### config.mk
export PLATFORM = ihp-sg13g2
export DESIGN_NAME = fft_delay_commutator
export DESIGN_NICKNAME = d
export VERILOG_FILES = /design/src/rtl/fft_pkg.sv /design/src/rtl/fft_sample_buffer.sv /design/src/rtl/fft_delay_commutator.sv
export SDC_FILE = /design/constraint.sdc
export NUM_CORES = 1
export LEC_CHECK = 0
export BUFFER_PORTS_ARGS = -buffer_cell sg13g2_buf_2
export CORE_ASPECT_RATIO = 0.5
export CORE_MARGIN = 24
export CORE_UTILIZATION = 48
export CTS_BUF_LIST = sg13g2_buf_4
export DETAILED_ROUTE_END_ITERATION = 8
export GPL_ROUTABILITY_DRIVEN = 0
export PLACE_DENSITY = 0.85
export SLEW_MARGIN = 25
export SYNTH_ARGS = -nofsm -noshare
export SYNTH_HDL_FRONTEND = slang
export SYNTH_HIERARCHICAL = 1
export SYNTH_SLANG_ARGS = --single-unit
export TNS_END_PERCENT = 30
### constraint.sdc
create_clock -name clk -period 1.5 [get_ports clk]
set_input_delay 0.075 -clock clk [delete_from_list [all_inputs] [get_ports clk]]
set_output_delay 0.075 -clock clk [all_outputs]
set_load 0.05 [all_outputs]
### src/rtl/fft_pkg.sv
// Shared FFT types: the delay-commutator state and a complex sample.
package fft_pkg;

  localparam int FFT_DATA_WIDTH = 16;

  typedef enum logic {
    FILL = 1'b0,
    PAIR = 1'b1
  } fft_state_t;

  typedef struct packed {
    logic signed [FFT_DATA_WIDTH-1:0] re;
    logic signed [FFT_DATA_WIDTH-1:0] im;
  } cplx_t;

endpackage

### src/rtl/fft_sample_buffer.sv
// Half-frame sample store: synchronous write, combinational read, no reset.
module fft_sample_buffer #(
  parameter int DATA_WIDTH = 16,
  parameter int DEPTH      = 4
) (
  input  logic                            clk,
  input  logic                            wr_en,
  input  logic [$clog2(DEPTH)-1:0]        wr_addr,
  input  logic [2*DATA_WIDTH-1:0]         wr_data,
  input  logic [$clog2(DEPTH)-1:0]        rd_addr,
  output logic [2*DATA_WIDTH-1:0]         rd_data
);

  logic [2*DATA_WIDTH-1:0] mem [DEPTH];

  // Store the first half of the frame; contents are always rewritten before use.
  always_ff @(posedge clk) begin
    if (wr_en) mem[wr_addr] <= wr_data;
  end

  assign rd_data = mem[rd_addr];

endmodule

### src/rtl/fft_delay_commutator.sv
// Radix-2 delay commutator: buffers x[0..N/2-1] then emits pairs (x[k], x[k+N/2]).
module fft_delay_commutator
  import fft_pkg::*;
#(
  parameter int DATA_WIDTH = 16,
  parameter int DEPTH      = 4
) (
  input  logic                           clk,
  input  logic                           rst,
  input  logic                           en,
  input  logic                           sync_clear,
  input  logic                           in_valid,
  input  logic signed [DATA_WIDTH-1:0]   real_in,
  input  logic signed [DATA_WIDTH-1:0]   imag_in,
  output logic                           out_valid,
  output logic signed [DATA_WIDTH-1:0]   real_out0,
  output logic signed [DATA_WIDTH-1:0]   imag_out0,
  output logic signed [DATA_WIDTH-1:0]   real_out1,
  output logic signed [DATA_WIDTH-1:0]   imag_out1,
  output logic [$clog2(DEPTH)-1:0]       pair_idx,
  output logic                           frame_done
);

  localparam int AW = $clog2(DEPTH);
  localparam int CW = AW + 1;
  localparam logic [CW-1:0] FILL_LAST  = CW'(DEPTH - 1);
  localparam logic [CW-1:0] FRAME_LAST = CW'(2*DEPTH - 1);

  fft_state_t              state_q, state_d;
  logic [CW-1:0]           cnt_q, cnt_d;
  logic                    accept, wr_en, pair_fire;
  logic [AW-1:0]           wr_addr;
  logic [2*DATA_WIDTH-1:0] rd_data;

  assign accept = en & in_valid;
  // A restarted sample is count 0 and always lands in FILL, so it is written.
  assign wr_en     = accept & (sync_clear | (state_q == FILL));
  assign wr_addr   = sync_clear ? '0 : cnt_q[AW-1:0];
  assign pair_fire = accept & ~sync_clear & (state_q == PAIR);

  // State and sample-count registers.
  always_ff @(posedge clk or posedge rst) begin
    if (rst) begin
      state_q <= FILL;
      cnt_q   <= '0;
    end else begin
      state_q <= state_d;
      cnt_q   <= cnt_d;
    end
  end

  // Next state/count: advance only on accepted samples; sync_clear restarts the frame.
  always_comb begin
    state_d = state_q;
    cnt_d   = cnt_q;
    if (sync_clear) begin
      state_d = FILL;
      cnt_d   = accept ? CW'(1) : '0;
    end else if (accept) begin
      cnt_d = cnt_q + CW'(1);  // natural wrap from 2*DEPTH-1 to 0
      if (state_q == FILL && cnt_q == FILL_LAST)  state_d = PAIR;
      if (state_q == PAIR && cnt_q == FRAME_LAST) state_d = FILL;
    end
  end

  fft_sample_buffer #(
    .DATA_WIDTH (DATA_WIDTH),
    .DEPTH      (DEPTH)
  ) u_buf (
    .clk     (clk),
    .wr_en   (wr_en),
    .wr_addr (wr_addr),
    .wr_data ({real_in, imag_in}),
    .rd_addr (cnt_q[AW-1:0]),
    .rd_data (rd_data)
  );

  // Output pair register: strobes pulse per pair, data and index hold between pairs.
  always_ff @(posedge clk or posedge rst) begin
    if (rst) begin
      out_valid  <= 1'b0;
      frame_done <= 1'b0;
      pair_idx   <= '0;
      real_out0  <= '0;
      imag_out0  <= '0;
      real_out1  <= '0;
      imag_out1  <= '0;
    end else begin
      out_valid  <= pair_fire;
      frame_done <= pair_fire & (cnt_q == FRAME_LAST);
      if (pair_fire) begin
        pair_idx  <= cnt_q[AW-1:0];
        real_out0 <= $signed(rd_data[2*DATA_WIDTH-1:DATA_WIDTH]);
        imag_out0 <= $signed(rd_data[DATA_WIDTH-1:0]);
        real_out1 <= real_in;
        imag_out1 <= imag_in;
      end
    end
  end

endmodule

Word level (Yosys, flattened, before mapping)
Memory sizes are Yosys's and may differ from the RTL's. A register that Yosys moved wholly into a read port is not among the register bits.
Cells that the tools add are included.
W data, S select, Z words.
{"block": "totals", "ff_bits": 40, "mem_bits_rw": 128, "input_bits": 37, "out_inout_bits": 68, "elab_cells": 34, "n_memories": 1}
{"block": "classes", "add_sub_neg": 1, "n_eq_ne": 2, "mux": 10, "n_bitwise": 8, "reduce_logical": 5}
{"name": "u_buf.mem", "words": 4, "word_bits": 32, "rd": 1, "rd_ports_with_merged_regs": 1, "write_ports": 1, "line": "fft_sample_buffer.sv:14", "rtl": "logic [2*DATA_WIDTH-1:0] mem [DEPTH];"}
{"operator": "$mux W1", "n": 7}
{"operator": "$mux W3", "n": 2}
{"operator": "$and A1 B1 Y1", "n": 5}
{"operator": "$add A3 B1 Y3 const B", "n": 1}
{"operator": "$eq A3 B2 Y1 const B", "n": 1}
{"operator": "$eq A3 B3 Y1 const B", "n": 1}
{"operator": "$reduce_bool A3 Y1", "n": 1}
{"operator": "$logic_and A1 B1 Y1", "n": 2}
{"operator": "$mux W2", "n": 1}
{"operator": "$not A1 Y1", "n": 2}
{"operator": "$reduce_and A2 Y1", "n": 1}
{"operator": "$reduce_bool A2 Y1", "n": 1}
{"operator": "$or A1 B1 Y1", "n": 1}

Logic depth before layout (Yosys ltp)
Gate-level depths: netlist of run 1.
{"block": "logic_depth", "word_depth": 6, "ltp_mapped": 6}

Cells and area by module
Netlist of run 1, hierarchy kept.
{"mod": "fft_sample_buffer", "n_inst": 1, "cells_per_inst": 317, "area_each_um2": 10211.4, "seq_area_each_um2": 6270.6}
{"mod": "fft_delay_commutator", "n_inst": 1, "cells_per_inst": 164, "area_each_um2": 5191.0, "seq_area_each_um2": 3527.2}

Worst setup path after synthesis of run 1
Ideal clock, no wire load.
{"block": "synth_path", "path_type": "reg-to-reg", "from": "register cnt_q[0]", "to": "memory u_buf/mem[1][10] in the netlist's numbering", "setup_time_ns": 0.122, "arrival_time_ns": 1.015, "required_ns": 1.378, "setup_slack_ns": 0.363, "stages_incl_launch_ff": 6, "period_less_slack_ns": 1.137, "cell_sequence": "dfrbpq_1 nor2b_1 inv_4 nor3_2 buf_8 mux2_1"}
{"block": "synth_between", "elab_chain_cells": 1}
{"item": "start, declared", "line": "fft_delay_commutator.sv:30", "rtl": "logic [CW-1:0] cnt_q, cnt_d;"}
{"item": "start signal, assigned", "line": "fft_delay_commutator.sv:48", "rtl": "cnt_q <= cnt_d;"}
{"item": "$mux W2", "line": "fft_delay_commutator.sv:38", "rtl": "assign wr_addr = sync_clear ? '0 : cnt_q[AW-1:0];"}
{"item": "via wr_addr[0]", "line": "fft_delay_commutator.sv:32", "rtl": "logic [AW-1:0] wr_addr;"}
{"item": "end, declared", "line": "fft_sample_buffer.sv:14"}
The timed path passes the listed nets, and every way through them passes these cells.

Worst setup path in the final report of run 1
{"block": "layout_path", "from": "register cnt_q[0]", "to": "memory u_buf/mem[3][15] in the netlist's numbering"}
The elaborated chain is that of the path after synthesis.

==> results_tabular.tex, run 1 <==
\begin{tabular}{lr}
\hline
Metric & Value \\
\hline
\multicolumn{2}{l}{\textbf{Finish}} \\
NumNets Final & 865 \\
Commonest cells after routing, fill and taps aside & sg13g2\_dfrbpq\_1, sg13g2\_mux2\_1, sg13g2\_tiehi \\
Final instance area & 18,580 um\^{}2 \\
Post-route core utilization & 0.6074 \\
Most common library cell in the layout ignoring fill and taps & sg13g2\_dfrbpq\_1 \\
Antenna cell count & 0 \\
Fraction of final layout cells with drive strength greater than 1 & 0.2290 \\
Layout Area Growth over Synthesis & 20.66\% \\
\multicolumn{2}{l}{\textbf{Clock tree}} \\
Clock slew at the register clock pins of the worst setup and hold paths & 0.05 ns \\
H-tree depth & 5 \\
Number of buffers on the longest clock path & 3 \\
Root Driver & sg13g2\_buf\_4 \\
Clock latency at the later pin of the worst-skew pair & 0.39 ns \\
Number of buffers created by CTS & 49 \\
CTS tree & built \\
Sinks on the clock net & 200 \\
Post CTS Setup Buffer Count & 0 \\
\multicolumn{2}{l}{\textbf{Timing}} \\
Headroom to the max-slew limit & 0.8224 \\
Hold violation total from the final report & 0 \\
Sum Neg Setup Slack & 0 ns \\
Final clock skew & 0.01454 ns \\
Number of slew-limit violations in the final report & 0 \\
Pins over their fanout limit & 1 \\
Min cycle time layout & 1.402 ns \\
Worst-margin pin slew & 0.4453 ns \\
Part of the cycle the worst path needs & 0.9349 \\
Final setup fails & 0 \\
Setup repair after global routing missed its margin & false \\
Hold\_ws & 0.2745 ns \\
Highest attainable clock frequency & 713.1 MHz \\
\multicolumn{2}{l}{\textbf{Worst setup path}} \\
Critical path buffers and inverters & 1 \\
Critical Path Fanout Max & 8 \\
Kind of critical path & reg2reg \\
CP max-delay cell & sg13g2\_nand3\_1 \\
Dominant delay contributor by cell family on the critical path & simple AND/OR/NAND/NOR gates \\
Crit path arrival time & 1.66 ns \\
Depth of the worst register-to-register path & 4 \\
Cells along the critical path & nor2b\_1 -> nand3\_1 -> buf\_4 -> mux2\_1 \\
Nature of the critical path endpoint & flip-flop \\
Critical path launch point type & flip-flop \\
Required time of the critical path & 1.76 ns \\
CP peak stage delay & 0.39 ns \\
Depth of the critical timing path with buffers and inverters included & 4 \\
\multicolumn{2}{l}{\textbf{Job}} \\
Max\_cap viols & 0 \\
\multicolumn{2}{l}{\textbf{Synth}} \\
Netlist cell types & 23 \\
Cell accounting for the most synthesized area & sg13g2\_dfrbpq\_1 \\
Count of state elements after synthesis & 200 \\
Post-synthesis instance area & 15,400 um\^{}2 \\
Total number of yosys warnings & 4 \\
Number of standard cells after synthesis & 481 \\
Main area contributors after synthesis & sg13g2\_dfrbpq\_1, sg13g2\_mux2\_1, sg13g2\_mux4\_1 \\
Share of Yosys cell area claimed by the top area cell type & 0.6361 \\
Sequential share of the synthesized area & 0.6361 \\
Mean cell area of the mapped netlist & 32.02 um\^{}2 \\
\multicolumn{2}{l}{\textbf{Worst hold path}} \\
Worst min-delay path category & in2reg \\
Count of cells along the worst hold path & 3 \\
\multicolumn{2}{l}{\textbf{Routing}} \\
Final antenna-violating net count & 0 \\
Iteration count of the initial detailed-routing pass & 4 \\
Metal4 Wirelength & 385 um \\
Total vias in the final route & 4,864 \\
DRT iter0 DRCs & 243 \\
Routed wire per std cell & 31.47 um \\
Detailed-route DRC error count & 0 \\
Metal3 wire len & 10.15 mm \\
Wire length on Metal2 & 15.67 mm \\
Routed WL & 26.24 mm \\
Vias per cell & 5.832 \\
\multicolumn{2}{l}{\textbf{GRT}} \\
First-pass GRT wire length & 40.49 mm \\
Number of global-route vias before repair & 5,449 \\
Aggregate global routing overflow & 0 \\
Maximum number of pins on one net before global-route repair & 17 \\
Number of antenna violations at the first check in global routing & 0 \\
All-Layer GR Usage & 0.06602 \\
\multicolumn{2}{l}{\textbf{Power and ir drop}} \\
Static Leak & 0.8981 uW \\
Power density of the placed cells & 652.5 nW/um\^{}2 \\
Peak ir drop on the vdd network & 8455 uV \\
\multicolumn{2}{l}{\textbf{Die}} \\
Core area & 30,600 um\^{}2 \\
Starting utilization of the core area & 0.5034 \\
Die footprint & 52,630 um\^{}2 \\
Overall die width & 301.3 um \\
Number of ports placed on the die boundary & 105 \\
Height of the chip & 174.7 um \\
Number of tap cells added at floorplan & 0 \\
Row Count & 32 \\
\multicolumn{2}{l}{\textbf{Status}} \\
Result of the run & finished, violations left \\
Failing checks & fanout limit \\
\multicolumn{2}{l}{\textbf{Place}} \\
Placement-stage cell area & 17,220 um\^{}2 \\
Buffers added on ports & 104 \\
Detailed Place HPWL & 19.07 mm \\
\hline
\end{tabular}
-- final timing paths --
check / start / endpoint / slack [ns]
min in group asynchronous: rst / real_out0[8] / 0.34
worst max-delay path: cnt_q[0] / u_buf/mem[3][15] / 0.1
max in group asynchronous: rst / real_out0[0] / 0.68
worst max register to register: cnt_q[0] / u_buf/mem[3][15] / 0.1
worst min register to register: real_out0[0] / real_out0[0] / 0.32
worst min-delay path: imag_in[2] / u_buf/mem[0][2] / 0.27
-- synthesized netlist by cell type --
master           number
sg13g2_buf_2          6
sg13g2_nor3_2         2
sg13g2_nand3_1        3
sg13g2_a21o_1         3
sg13g2_xnor2_1        1
sg13g2_tiehi          1
sg13g2_nand4_1        1
sg13g2_inv_4          2
sg13g2_nor3_1         2
sg13g2_nor2b_2        1
sg13g2_buf_4          6
sg13g2_nor2_1         2
sg13g2_mux2_1       183
sg13g2_buf_8         10
sg13g2_nand2_1        2
sg13g2_nor2b_1        3
sg13g2_inv_1          1
sg13g2_and3_1         1
sg13g2_buf_16         4
sg13g2_mux4_1        32
sg13g2_mux2_2        11
sg13g2_buf_1          4
sg13g2_dfrbpq_1     200
-- cells by family after synthesis --
| group | Yosys count | synth area share |
|---|---|---|
| xor+xnor | 1 | 0.0009424 |
| flops | 200 | 0.6361 |
| other cells | 1 | 0.0004712 |
| mux | 226 | 0.3090 |
| buf+inv | 33 | 0.03993 |
| compound gates | 3 | 0.002474 |
| simple gates | 17 | 0.01107 |
-- area by class of cell --
type                       count  area (um^2)
fill                        1359        12010
sequential                   200         9798
multi-input combinational    247         4982
timing repair buffer         199         2092
tie                          128        929.0
clock buffer                  49        711.2
clock inverter                 8        43.55
inverter                       3        29.03
-- timing repair --
| action | 4_1_cts | 5_1_grt |
|---|---|---|
| hold buffers | 37 | 0 |
| setup endpoints to repair | 0 | 2 |
| endpoints found under the hold margin | 168 | 0 |
| resized for setup | 0 | 1 |
-- layer usage --
layer | part of all wire | global-route usage
Metal5 | 0.0015 | 0
Metal4 | 0.015 | 0
Metal3 | 0.39 | 0.09369
Metal2 | 0.60 | 0.1791
-- metrics by stage --
| step | setup WS [ns] | total power (uW) | cells |
|---|---|---|---|
| 2_1_floorplan | 0.3633 | 9362 | 608 |
| 3_3_place_gp | 0.1455 | 9644 | 740 |
| 3_5_place_dp | 0.08660 | 9703 | 740 |
| 4_1_cts | 0.07634 | 12160 | 834 |
| 5_1_grt | 0.002004 | 12530 | 834 |
| 6_report | 0.09763 | 12130 | 834 |
-- worst register-to-register path, stage by stage, from the launching register on --
cell,delay (ns)
sg13g2_dfrbpq_1,0.22
sg13g2_nor2b_1,0.27
sg13g2_nand3_1,0.39
sg13g2_buf_4,0.22
sg13g2_mux2_1,0.17
-- flip-flops by register name, indices dropped and copies added (netlist names) --
name / flops
u_buf/mem: 128
imag_out0: 16
imag_out1: 16
real_out0: 16
real_out1: 16
cnt_q: 3
pair_idx: 2
frame_done: 1
out_valid: 1
state_q: 1
-- power by group --
group,internal (uW),switching (uW),total (uW)
registers,8150,253,8410
logic,783,491,1270
clock network,1210,1230,2450
total,10100,1980,12100
Note: power is estimated with default switching activity, not from simulation.
==> run 2: changes to the inputs <==
--- a/config.mk
+++ b/config.mk
@@ -6,13 +6,15 @@
 export NUM_CORES = 1
 export LEC_CHECK = 0
 export BUFFER_PORTS_ARGS = -buffer_cell sg13g2_buf_2
+export CELL_PAD_IN_SITES_DETAIL_PLACEMENT = 0
+export CELL_PAD_IN_SITES_GLOBAL_PLACEMENT = 1
 export CORE_ASPECT_RATIO = 0.5
 export CORE_MARGIN = 24
-export CORE_UTILIZATION = 48
+export CORE_UTILIZATION = 46
 export CTS_BUF_LIST = sg13g2_buf_4
 export DETAILED_ROUTE_END_ITERATION = 8
 export GPL_ROUTABILITY_DRIVEN = 0
-export PLACE_DENSITY = 0.85
+export PLACE_DENSITY = 0.91
 export SLEW_MARGIN = 25
 export SYNTH_ARGS = -nofsm -noshare
 export SYNTH_HDL_FRONTEND = slang
==> run 2 against run 1 <==
Clock power is essentially flat. Critical path type unchanged. Non-clock buffer count down 1. The flow still finishes with violations (fanout limit). Sequential power barely moved.
==> results_tabular.tex, run 2 (synthesized netlist as in run 1, its figures left out) <==
\begin{tabular}{lr}
\hline
Metric & Value \\
\hline
\multicolumn{2}{l}{\textbf{Status}} \\
Result of the run & finished, violations left (unchanged) \\
Failing checks & fanout limit (unchanged) \\
\multicolumn{2}{l}{\textbf{Clock tree}} \\
CTS tree & built (unchanged) \\
Number of resized instances in the post-cts repair step & 0 (unchanged) \\
H-tree depth & 5 (unchanged) \\
Number of buffers on the longest clock path & 3 (unchanged) \\
Clock latency at the later pin of the worst-skew pair & 0.39 ns (about the same) \\
Clock slew at the register clock pins of the worst setup and hold paths & 0.05 ns (about the same) \\
Number of buffers created by CTS & 49 (unchanged) \\
Root Driver & sg13g2\_buf\_4 (unchanged) \\
Sinks on the clock net & 200 (unchanged) \\
\multicolumn{2}{l}{\textbf{Power and ir drop}} \\
Peak ir drop on the vdd network & 7353 uV (was 8455 uV) \\
Part of the total power dissipated in the clock network & 0.203 (was 0.202) \\
Proportion of power drawn by combinational gates & 0.104 (was 0.105) \\
Internal cell power & 10,140 uW (was 10,150 uW) \\
Relative contribution of sequential cells to total power & 0.693 (about the same) \\
Sw frac & 0.1629 (about the same) \\
Static Leak & 0.9942 uW (was 0.8981 uW) \\
Tot Pwr & 12,120 uW (was 12,130 uW) \\
Total net switching power & 1973 uW (was 1976 uW) \\
Power density of the placed cells & 652.6 nW/um\^{}2 (was 652.5 nW/um\^{}2) \\
\multicolumn{2}{l}{\textbf{Worst hold path}} \\
Worst min-delay path category & in2reg (unchanged) \\
\multicolumn{2}{l}{\textbf{GRT}} \\
Number of global-route vias before repair & 5,285 (was 5,449) \\
All-Layer GR Usage & 0.06121 (was 0.06602) \\
Aggregate global routing overflow & 0 (unchanged) \\
Number of antenna violations at the first check in global routing & 0 (unchanged) \\
Maximum number of pins on one net before global-route repair & 17 (unchanged) \\
First-pass GRT wire length & 38.79 mm (was 40.49 mm) \\
\multicolumn{2}{l}{\textbf{Finish}} \\
Max reg flops & 128 (unchanged) \\
Commonest cells after routing, fill and taps aside & sg13g2\_dfrbpq\_1, sg13g2\_mux2\_1, sg13g2\_tiehi (unchanged) \\
Antenna cell count & 0 (unchanged) \\
Largest register by flop count & u\_buf/mem (unchanged) \\
Total area of multi-input combinational cells & 4982 um\^{}2 (unchanged) \\
NumNets Final & 864 (was 865) \\
Fraction of final layout cells with drive strength greater than 1 & 0.2353 (was 0.2290) \\
Layout Area Growth over Synthesis & 20.57\% (was 20.66\%) \\
Fill count & 1,519 (was 1,359) \\
Sequential cell area & 9798 um\^{}2 (unchanged) \\
Most common library cell in the layout ignoring fill and taps & sg13g2\_dfrbpq\_1 (unchanged) \\
\multicolumn{2}{l}{\textbf{Routing}} \\
Total vias in the final route & 4,697 (was 4,864) \\
Iteration count of the initial detailed-routing pass & 4 (unchanged) \\
Detailed-route DRC error count & 0 (unchanged) \\
Wire length on Metal2 & 15.64 mm (was 15.67 mm) \\
Uppermost layer routed & Metal4 (was Metal5) \\
DRT iter0 DRCs & 151 (was 243) \\
Routed wire per std cell & 30.27 um (was 31.47 um) \\
Vias per cell & 5.639 (was 5.832) \\
Metal3 wire len & 9.419 mm (was 10.15 mm) \\
Metal4 Wirelength & 158 um (was 385 um) \\
Final antenna-violating net count & 0 (unchanged) \\
Routed WL & 25.22 mm (was 26.24 mm) \\
\multicolumn{2}{l}{\textbf{Worst setup path}} \\
CP max-delay cell & sg13g2\_buf\_1 (was sg13g2\_nand3\_1) \\
Most prevalent standard cell on the critical path & sg13g2\_buf\_1 \\
Cells along the critical path & buf\_1 -> buf\_1 -> mux4\_1 -> mux2\_1 (was nor2b\_1 -> nand3\_1 -> buf\_4 -> mux2\_1) \\
Critical path launch point type & flip-flop (unchanged) \\
Kind of critical path & reg2reg (unchanged) \\
Critical Path Fanout Max & 8 (unchanged) \\
Nature of the critical path endpoint & flip-flop (unchanged) \\
Crit path arrival time & 1.60 ns (was 1.66 ns) \\
Required time of the critical path & 1.78 ns (was 1.76 ns) \\
CP peak stage delay & 0.40 ns (was 0.39 ns) \\
\multicolumn{2}{l}{\textbf{Timing}} \\
Setup repair after global routing missed its margin & false (unchanged) \\
Min cycle time layout & 1.328 ns (was 1.402 ns) \\
Final setup fails & 0 (unchanged) \\
Hold\_ws & 0.2739 ns (was 0.2745 ns) \\
Headroom to the max-slew limit & 0.8299 (was 0.8224) \\
Highest attainable clock frequency & 753.2 MHz (was 713.1 MHz) \\
Part of the cycle the worst path needs & 0.8852 (was 0.9349) \\
Pins over their fanout limit & 1 (unchanged) \\
Hold violation total from the final report & 0 (unchanged) \\
Number of slew-limit violations in the final report & 0 (unchanged) \\
Final clock skew & 0.01548 ns (was 0.01454 ns) \\
Worst-margin pin slew & 0.4265 ns (was 0.4453 ns) \\
Sum Neg Setup Slack & 0 ns (unchanged) \\
\multicolumn{2}{l}{\textbf{Die}} \\
Number of ports placed on the die boundary & 105 (unchanged) \\
Height of the chip & 177.4 um (was 174.7 um) \\
Core area & 32,270 um\^{}2 (was 30,600 um\^{}2) \\
Row Count & 33 (was 32) \\
Die footprint & 54,420 um\^{}2 (was 52,630 um\^{}2) \\
Starting utilization of the core area & 0.4773 (was 0.5034) \\
Overall die width & 306.8 um (was 301.3 um) \\
Number of tap cells added at floorplan & 0 (unchanged) \\
\multicolumn{2}{l}{\textbf{Place}} \\
Buffers added on ports & 104 (unchanged) \\
Detailed Place HPWL & 18.59 mm (was 19.07 mm) \\
\multicolumn{2}{l}{\textbf{Job}} \\
Max\_cap viols & 0 (unchanged) \\
\hline
\end{tabular}
==> run 2: changes by cell type in the layout (fill, tap and decap cells not counted), sizes merged <==
cell and change:
buf -1
==> run 2: repair_timing <==
action,in CTS,in global routing
setup buffers,0,0
hold buffers,37,0
endpoints found under the hold margin,166,0
==> run 2: final cells by class <==
class,instances,area share
Sequential cell,200,0.5276
Inverter,3,0.001563
Tie cell,128,0.05002
Clock inverter,8,0.002345
Multi-Input combinational cell,247,0.2683
Clock buffer,49,0.03830
Timing Repair Buffer,198,0.1119
==> run 2: critical path: cells and delay by family (launching register included) <==
| family | cells | cell delay [ns] |
|---|---|---|
| multiplexers | 2 | 0.45 |
| buffers and inverters | 2 | 0.59 |
| flip-flops | 1 | 0.19 |
==> run 2: power groups by stage <==
stage                     logic (uW)  clock network (uW)  registers (uW)
after floorplan                  871                   0            8490
after global placement          1160                   0            8470
after detailed placement        1190                   0            8500
after CTS                       1260                2480            8400
after global routing            1350                2720            8450
final                           1260                2460            8400
==> run 2: path summary, 6_finish.rpt <==
path	start	endpoint	slack [ns]	cells past startpoint
setup / recovery	cnt_q[0]	imag_out0[9]	0.17	4
hold / removal	real_in[5]	real_out1[5]	0.27	3
setup reg to reg	cnt_q[0]	imag_out0[9]	0.17	4
hold reg to reg	cnt_q[2]	frame_done	0.30	2
max in group asynchronous	rst	imag_out1[1]	0.65	5
min in group asynchronous	rst	imag_out0[9]	0.39	3
==> run 2: metal layers <==
| metal | vias to the layer above | GRT usage |
|---|---|---|
| Metal5 | - | 0 |
| Metal2 | 2126 | 0.1674 |
| Metal1 | 2539 | - |
| Metal4 | 0 | 0 |
| Metal3 | 32 | 0.08673 |
==> run 2: per-stage QoR <==
step                      cell area, um^2  setup slack [ns]  cells  utilization
final                               18570            0.1723    833       0.5754
after CTS                           18570            0.1496    833       0.5754
after detailed placement            17210            0.1500    739       0.5333
after floorplan                     16330            0.3633    608            -
after global placement              17210            0.1754    739       0.5333
after global routing                18570           0.07054    833       0.5754
==> run 3: changes to the inputs <==
--- a/config.mk
+++ b/config.mk
@@ -9,7 +9,6 @@
 export CELL_PAD_IN_SITES_DETAIL_PLACEMENT = 0
 export CELL_PAD_IN_SITES_GLOBAL_PLACEMENT = 1
 export CORE_ASPECT_RATIO = 0.5
-export CORE_MARGIN = 24
 export CORE_UTILIZATION = 46
 export CTS_BUF_LIST = sg13g2_buf_4
 export DETAILED_ROUTE_END_ITERATION = 8
==> run 3 against run 2 <==
Cell count rose by 0.12%. Global-route usage rose by 0.82 points. Critical endpoint is now u_buf/mem[1][9]. The run still ends with fanout limit unresolved. Critical path depth rose by 2. Via count rose by 2.1%. Maximum frequency fell by 2.6%. Die area fell by 11%. Clock power barely moved. Clock skew fell by 0.0043 ns. First-iteration DRC count rose by 46%. Worst hold slack got worse by 0.23 ns.
==> results_tabular.tex, run 3 (synthesized netlist as in run 1, its figures left out) <==
\begin{tabular}{lr}
\hline
Metric & Value \\
\hline
\multicolumn{2}{l}{\textbf{GRT}} \\
All-Layer GR Usage & 0.06944 (was 0.06121) \\
Aggregate global routing overflow & 0 (unchanged) \\
Number of global-route vias before repair & 5,356 (was 5,285) \\
First-pass GRT wire length & 38.80 mm (was 38.79 mm) \\
Maximum number of pins on one net before global-route repair & 17 (unchanged) \\
Number of antenna violations at the first check in global routing & 0 (unchanged) \\
\multicolumn{2}{l}{\textbf{Clock tree}} \\
H-tree depth & 5 (unchanged) \\
CTS tree & built (unchanged) \\
Sinks on the clock net & 200 (unchanged) \\
Number of buffers created by CTS & 49 (unchanged) \\
Clock slew at the register clock pins of the worst setup and hold paths & 0.04 ns (was 0.05 ns) \\
Root Driver & sg13g2\_buf\_4 (unchanged) \\
Number of buffers on the longest clock path & 3 (unchanged) \\
Clock latency at the later pin of the worst-skew pair & 0.40 ns (was 0.39 ns) \\
\multicolumn{2}{l}{\textbf{Timing}} \\
Worst-margin pin slew & 0.4499 ns (was 0.4265 ns) \\
Headroom to the max-slew limit & 0.8206 (was 0.8299) \\
Setup repair after global routing missed its margin & false (unchanged) \\
Sum Neg Setup Slack & 0 ns (unchanged) \\
Hold violation total from the final report & 0 (unchanged) \\
Final setup fails & 0 (unchanged) \\
Min cycle time layout & 1.363 ns (was 1.328 ns) \\
Final clock skew & 0.01114 ns (was 0.01548 ns) \\
Highest attainable clock frequency & 733.5 MHz (was 753.2 MHz) \\
Number of slew-limit violations in the final report & 0 (unchanged) \\
Part of the cycle the worst path needs & 0.9088 (was 0.8852) \\
Pins over their fanout limit & 1 (unchanged) \\
\multicolumn{2}{l}{\textbf{Status}} \\
Result of the run & finished, violations left (unchanged) \\
Failing checks & fanout limit (unchanged) \\
\multicolumn{2}{l}{\textbf{Finish}} \\
Largest register by flop count & u\_buf/mem (unchanged) \\
Antenna cell count & 0 (unchanged) \\
Non-filler instance count after layout & 834 (was 833) \\
Commonest cells after routing, fill and taps aside & sg13g2\_dfrbpq\_1, sg13g2\_mux2\_1, sg13g2\_tiehi (unchanged) \\
Most common library cell in the layout ignoring fill and taps & sg13g2\_dfrbpq\_1 (unchanged) \\
Max reg flops & 128 (unchanged) \\
NumNets Final & 865 (was 864) \\
Layout Area Growth over Synthesis & 20.46\% (was 20.57\%) \\
Fraction of final layout cells with drive strength greater than 1 & 0.2314 (was 0.2353) \\
Final instance area & 18,550 um\^{}2 (was 18,570 um\^{}2) \\
\multicolumn{2}{l}{\textbf{Routing}} \\
Routed WL & 25.00 mm (was 25.22 mm) \\
Detailed-route DRC error count & 0 (unchanged) \\
Vias per cell & 5.748 (was 5.639) \\
DRT iter0 DRCs & 220 (was 151) \\
Total vias in the final route & 4,794 (was 4,697) \\
Iteration count of the initial detailed-routing pass & 4 (unchanged) \\
Final antenna-violating net count & 0 (unchanged) \\
Routed wire per std cell & 29.97 um (was 30.27 um) \\
\multicolumn{2}{l}{\textbf{Die}} \\
Number of tap cells added at floorplan & 0 (unchanged) \\
Height of the chip & 164.4 um (was 177.4 um) \\
Overall die width & 293.8 um (was 306.8 um) \\
Core area & 32,210 um\^{}2 (was 32,270 um\^{}2) \\
Number of ports placed on the die boundary & 105 (unchanged) \\
Die footprint & 48,290 um\^{}2 (was 54,420 um\^{}2) \\
Row Count & 33 (unchanged) \\
Starting utilization of the core area & 0.4781 (was 0.4773) \\
\multicolumn{2}{l}{\textbf{Worst setup path}} \\
CP peak stage delay & 0.28 ns (was 0.40 ns) \\
CP max-delay cell & sg13g2\_nor2b\_1 (was sg13g2\_buf\_1) \\
Required time of the critical path & 1.78 ns (about the same) \\
Critical path launch point type & flip-flop (unchanged) \\
Crit path arrival time & 1.64 ns (was 1.60 ns) \\
Cells along the critical path & nor2b\_1 -> inv\_4 -> nor3\_2 -> buf\_2 -> buf\_4 -> mux2\_1 (was buf\_1 -> buf\_1 -> mux4\_1 -> mux2\_1) \\
Nature of the critical path endpoint & flip-flop (unchanged) \\
Kind of critical path & reg2reg (unchanged) \\
Critical Path Fanout Max & 7 (was 8) \\
\multicolumn{2}{l}{\textbf{Place}} \\
Detailed Place HPWL & 18.27 mm (was 18.59 mm) \\
Cell count after placement & 741 (was 739) \\
Placement-stage cell area & 17,210 um\^{}2 (about the same) \\
Buffers added on ports & 104 (unchanged) \\
\multicolumn{2}{l}{\textbf{Power and ir drop}} \\
Power density of the placed cells & 651.6 nW/um\^{}2 (was 652.6 nW/um\^{}2) \\
Tot Pwr & 12,090 uW (was 12,120 uW) \\
Static Leak & 0.9846 uW (was 0.9942 uW) \\
Peak ir drop on the vdd network & 4909 uV (was 7353 uV) \\
\multicolumn{2}{l}{\textbf{Worst hold path}} \\
Worst min-delay path category & in2async (was in2reg) \\
\multicolumn{2}{l}{\textbf{Job}} \\
Max\_cap viols & 0 (unchanged) \\
\hline
\end{tabular}
==> run 3: cell types whose count changed in the layout (fill, tap and decap cells not counted) <==
cell,previous run,this run
sg13g2_buf_4,51,59
sg13g2_buf_2,124,116
sg13g2_dlygate4sd3_1,37,35
sg13g2_buf_8,4,1
sg13g2_buf_1,31,37
==> run 3: layout make-up <==
cell class | instances | area, um^2
clock inverters | 8 | 43.55
inverters | 3 | 29.03
clock buffers | 49 | 711.2
repair buffers | 199 | 2061
flip-flops and latches | 200 | 9798
fillers | 1540 | 13660
multi-input cells | 247 | 4982
tie cells | 128 | 929.0
==> run 3: worst paths after layout <==
check | startpoint | to | slack, ns | cells after the start
max in group asynchronous | rst | imag_out0[9] | 1.11 | 4
setup / recovery | cnt_q[0] | u_buf/mem[1][9] | 0.14 | 6
hold / removal | rst | imag_out0[10] | 0.05 | 3
hold reg to reg | cnt_q[2] | frame_done | 0.29 | 2
setup reg to reg | cnt_q[0] | u_buf/mem[1][9] | 0.14 | 6
min in group clk | real_in[1] | real_out1[1] | 0.27 | 3
==> run 3: power by group <==
group / internal (uW) / total [uW] / switching (uW)
logic: 777 / 1240 / 463
registers: 8150 / 8400 / 250
clock network: 1210 / 2450 / 1230
==> run 3: stage by stage <==
step	util	setup WS [ns]	hold slack [ns]
global route	0.5760	0.05110	0.03469
detailed placement	0.5344	0.1106	0.2798
floorplan	-	0.3633	0.1964
CTS	0.5755	0.09931	0.03778
global placement	0.5344	0.1249	0.2665
finish	0.5760	0.1367	0.04535
==> run 3: critical path: cells and delay by family (launching register included) <==
kind | cells | cell delay [ns]
DFF | 1 | 0.25
and+or+nand+nor | 2 | 0.42
muxes | 1 | 0.16
buffers and inverters | 3 | 0.42
==> run 3: what timing repair did <==
item,in CTS,in global routing
hold buffers,35,0
setup endpoints to repair,0,2
resized for setup,0,0
hold endpoints to repair,165,0
setup buffers,0,1
==> run 3: layer usage <==
layer / track usage / up-vias / wire, um
Metal5: 0 / - / 0
Metal4: 0.0003653 / 0 / 236
Metal3: 0.1028 / 40 / 10040
Metal2: 0.1839 / 2205 / 14720
Metal1: - / 2549 / -
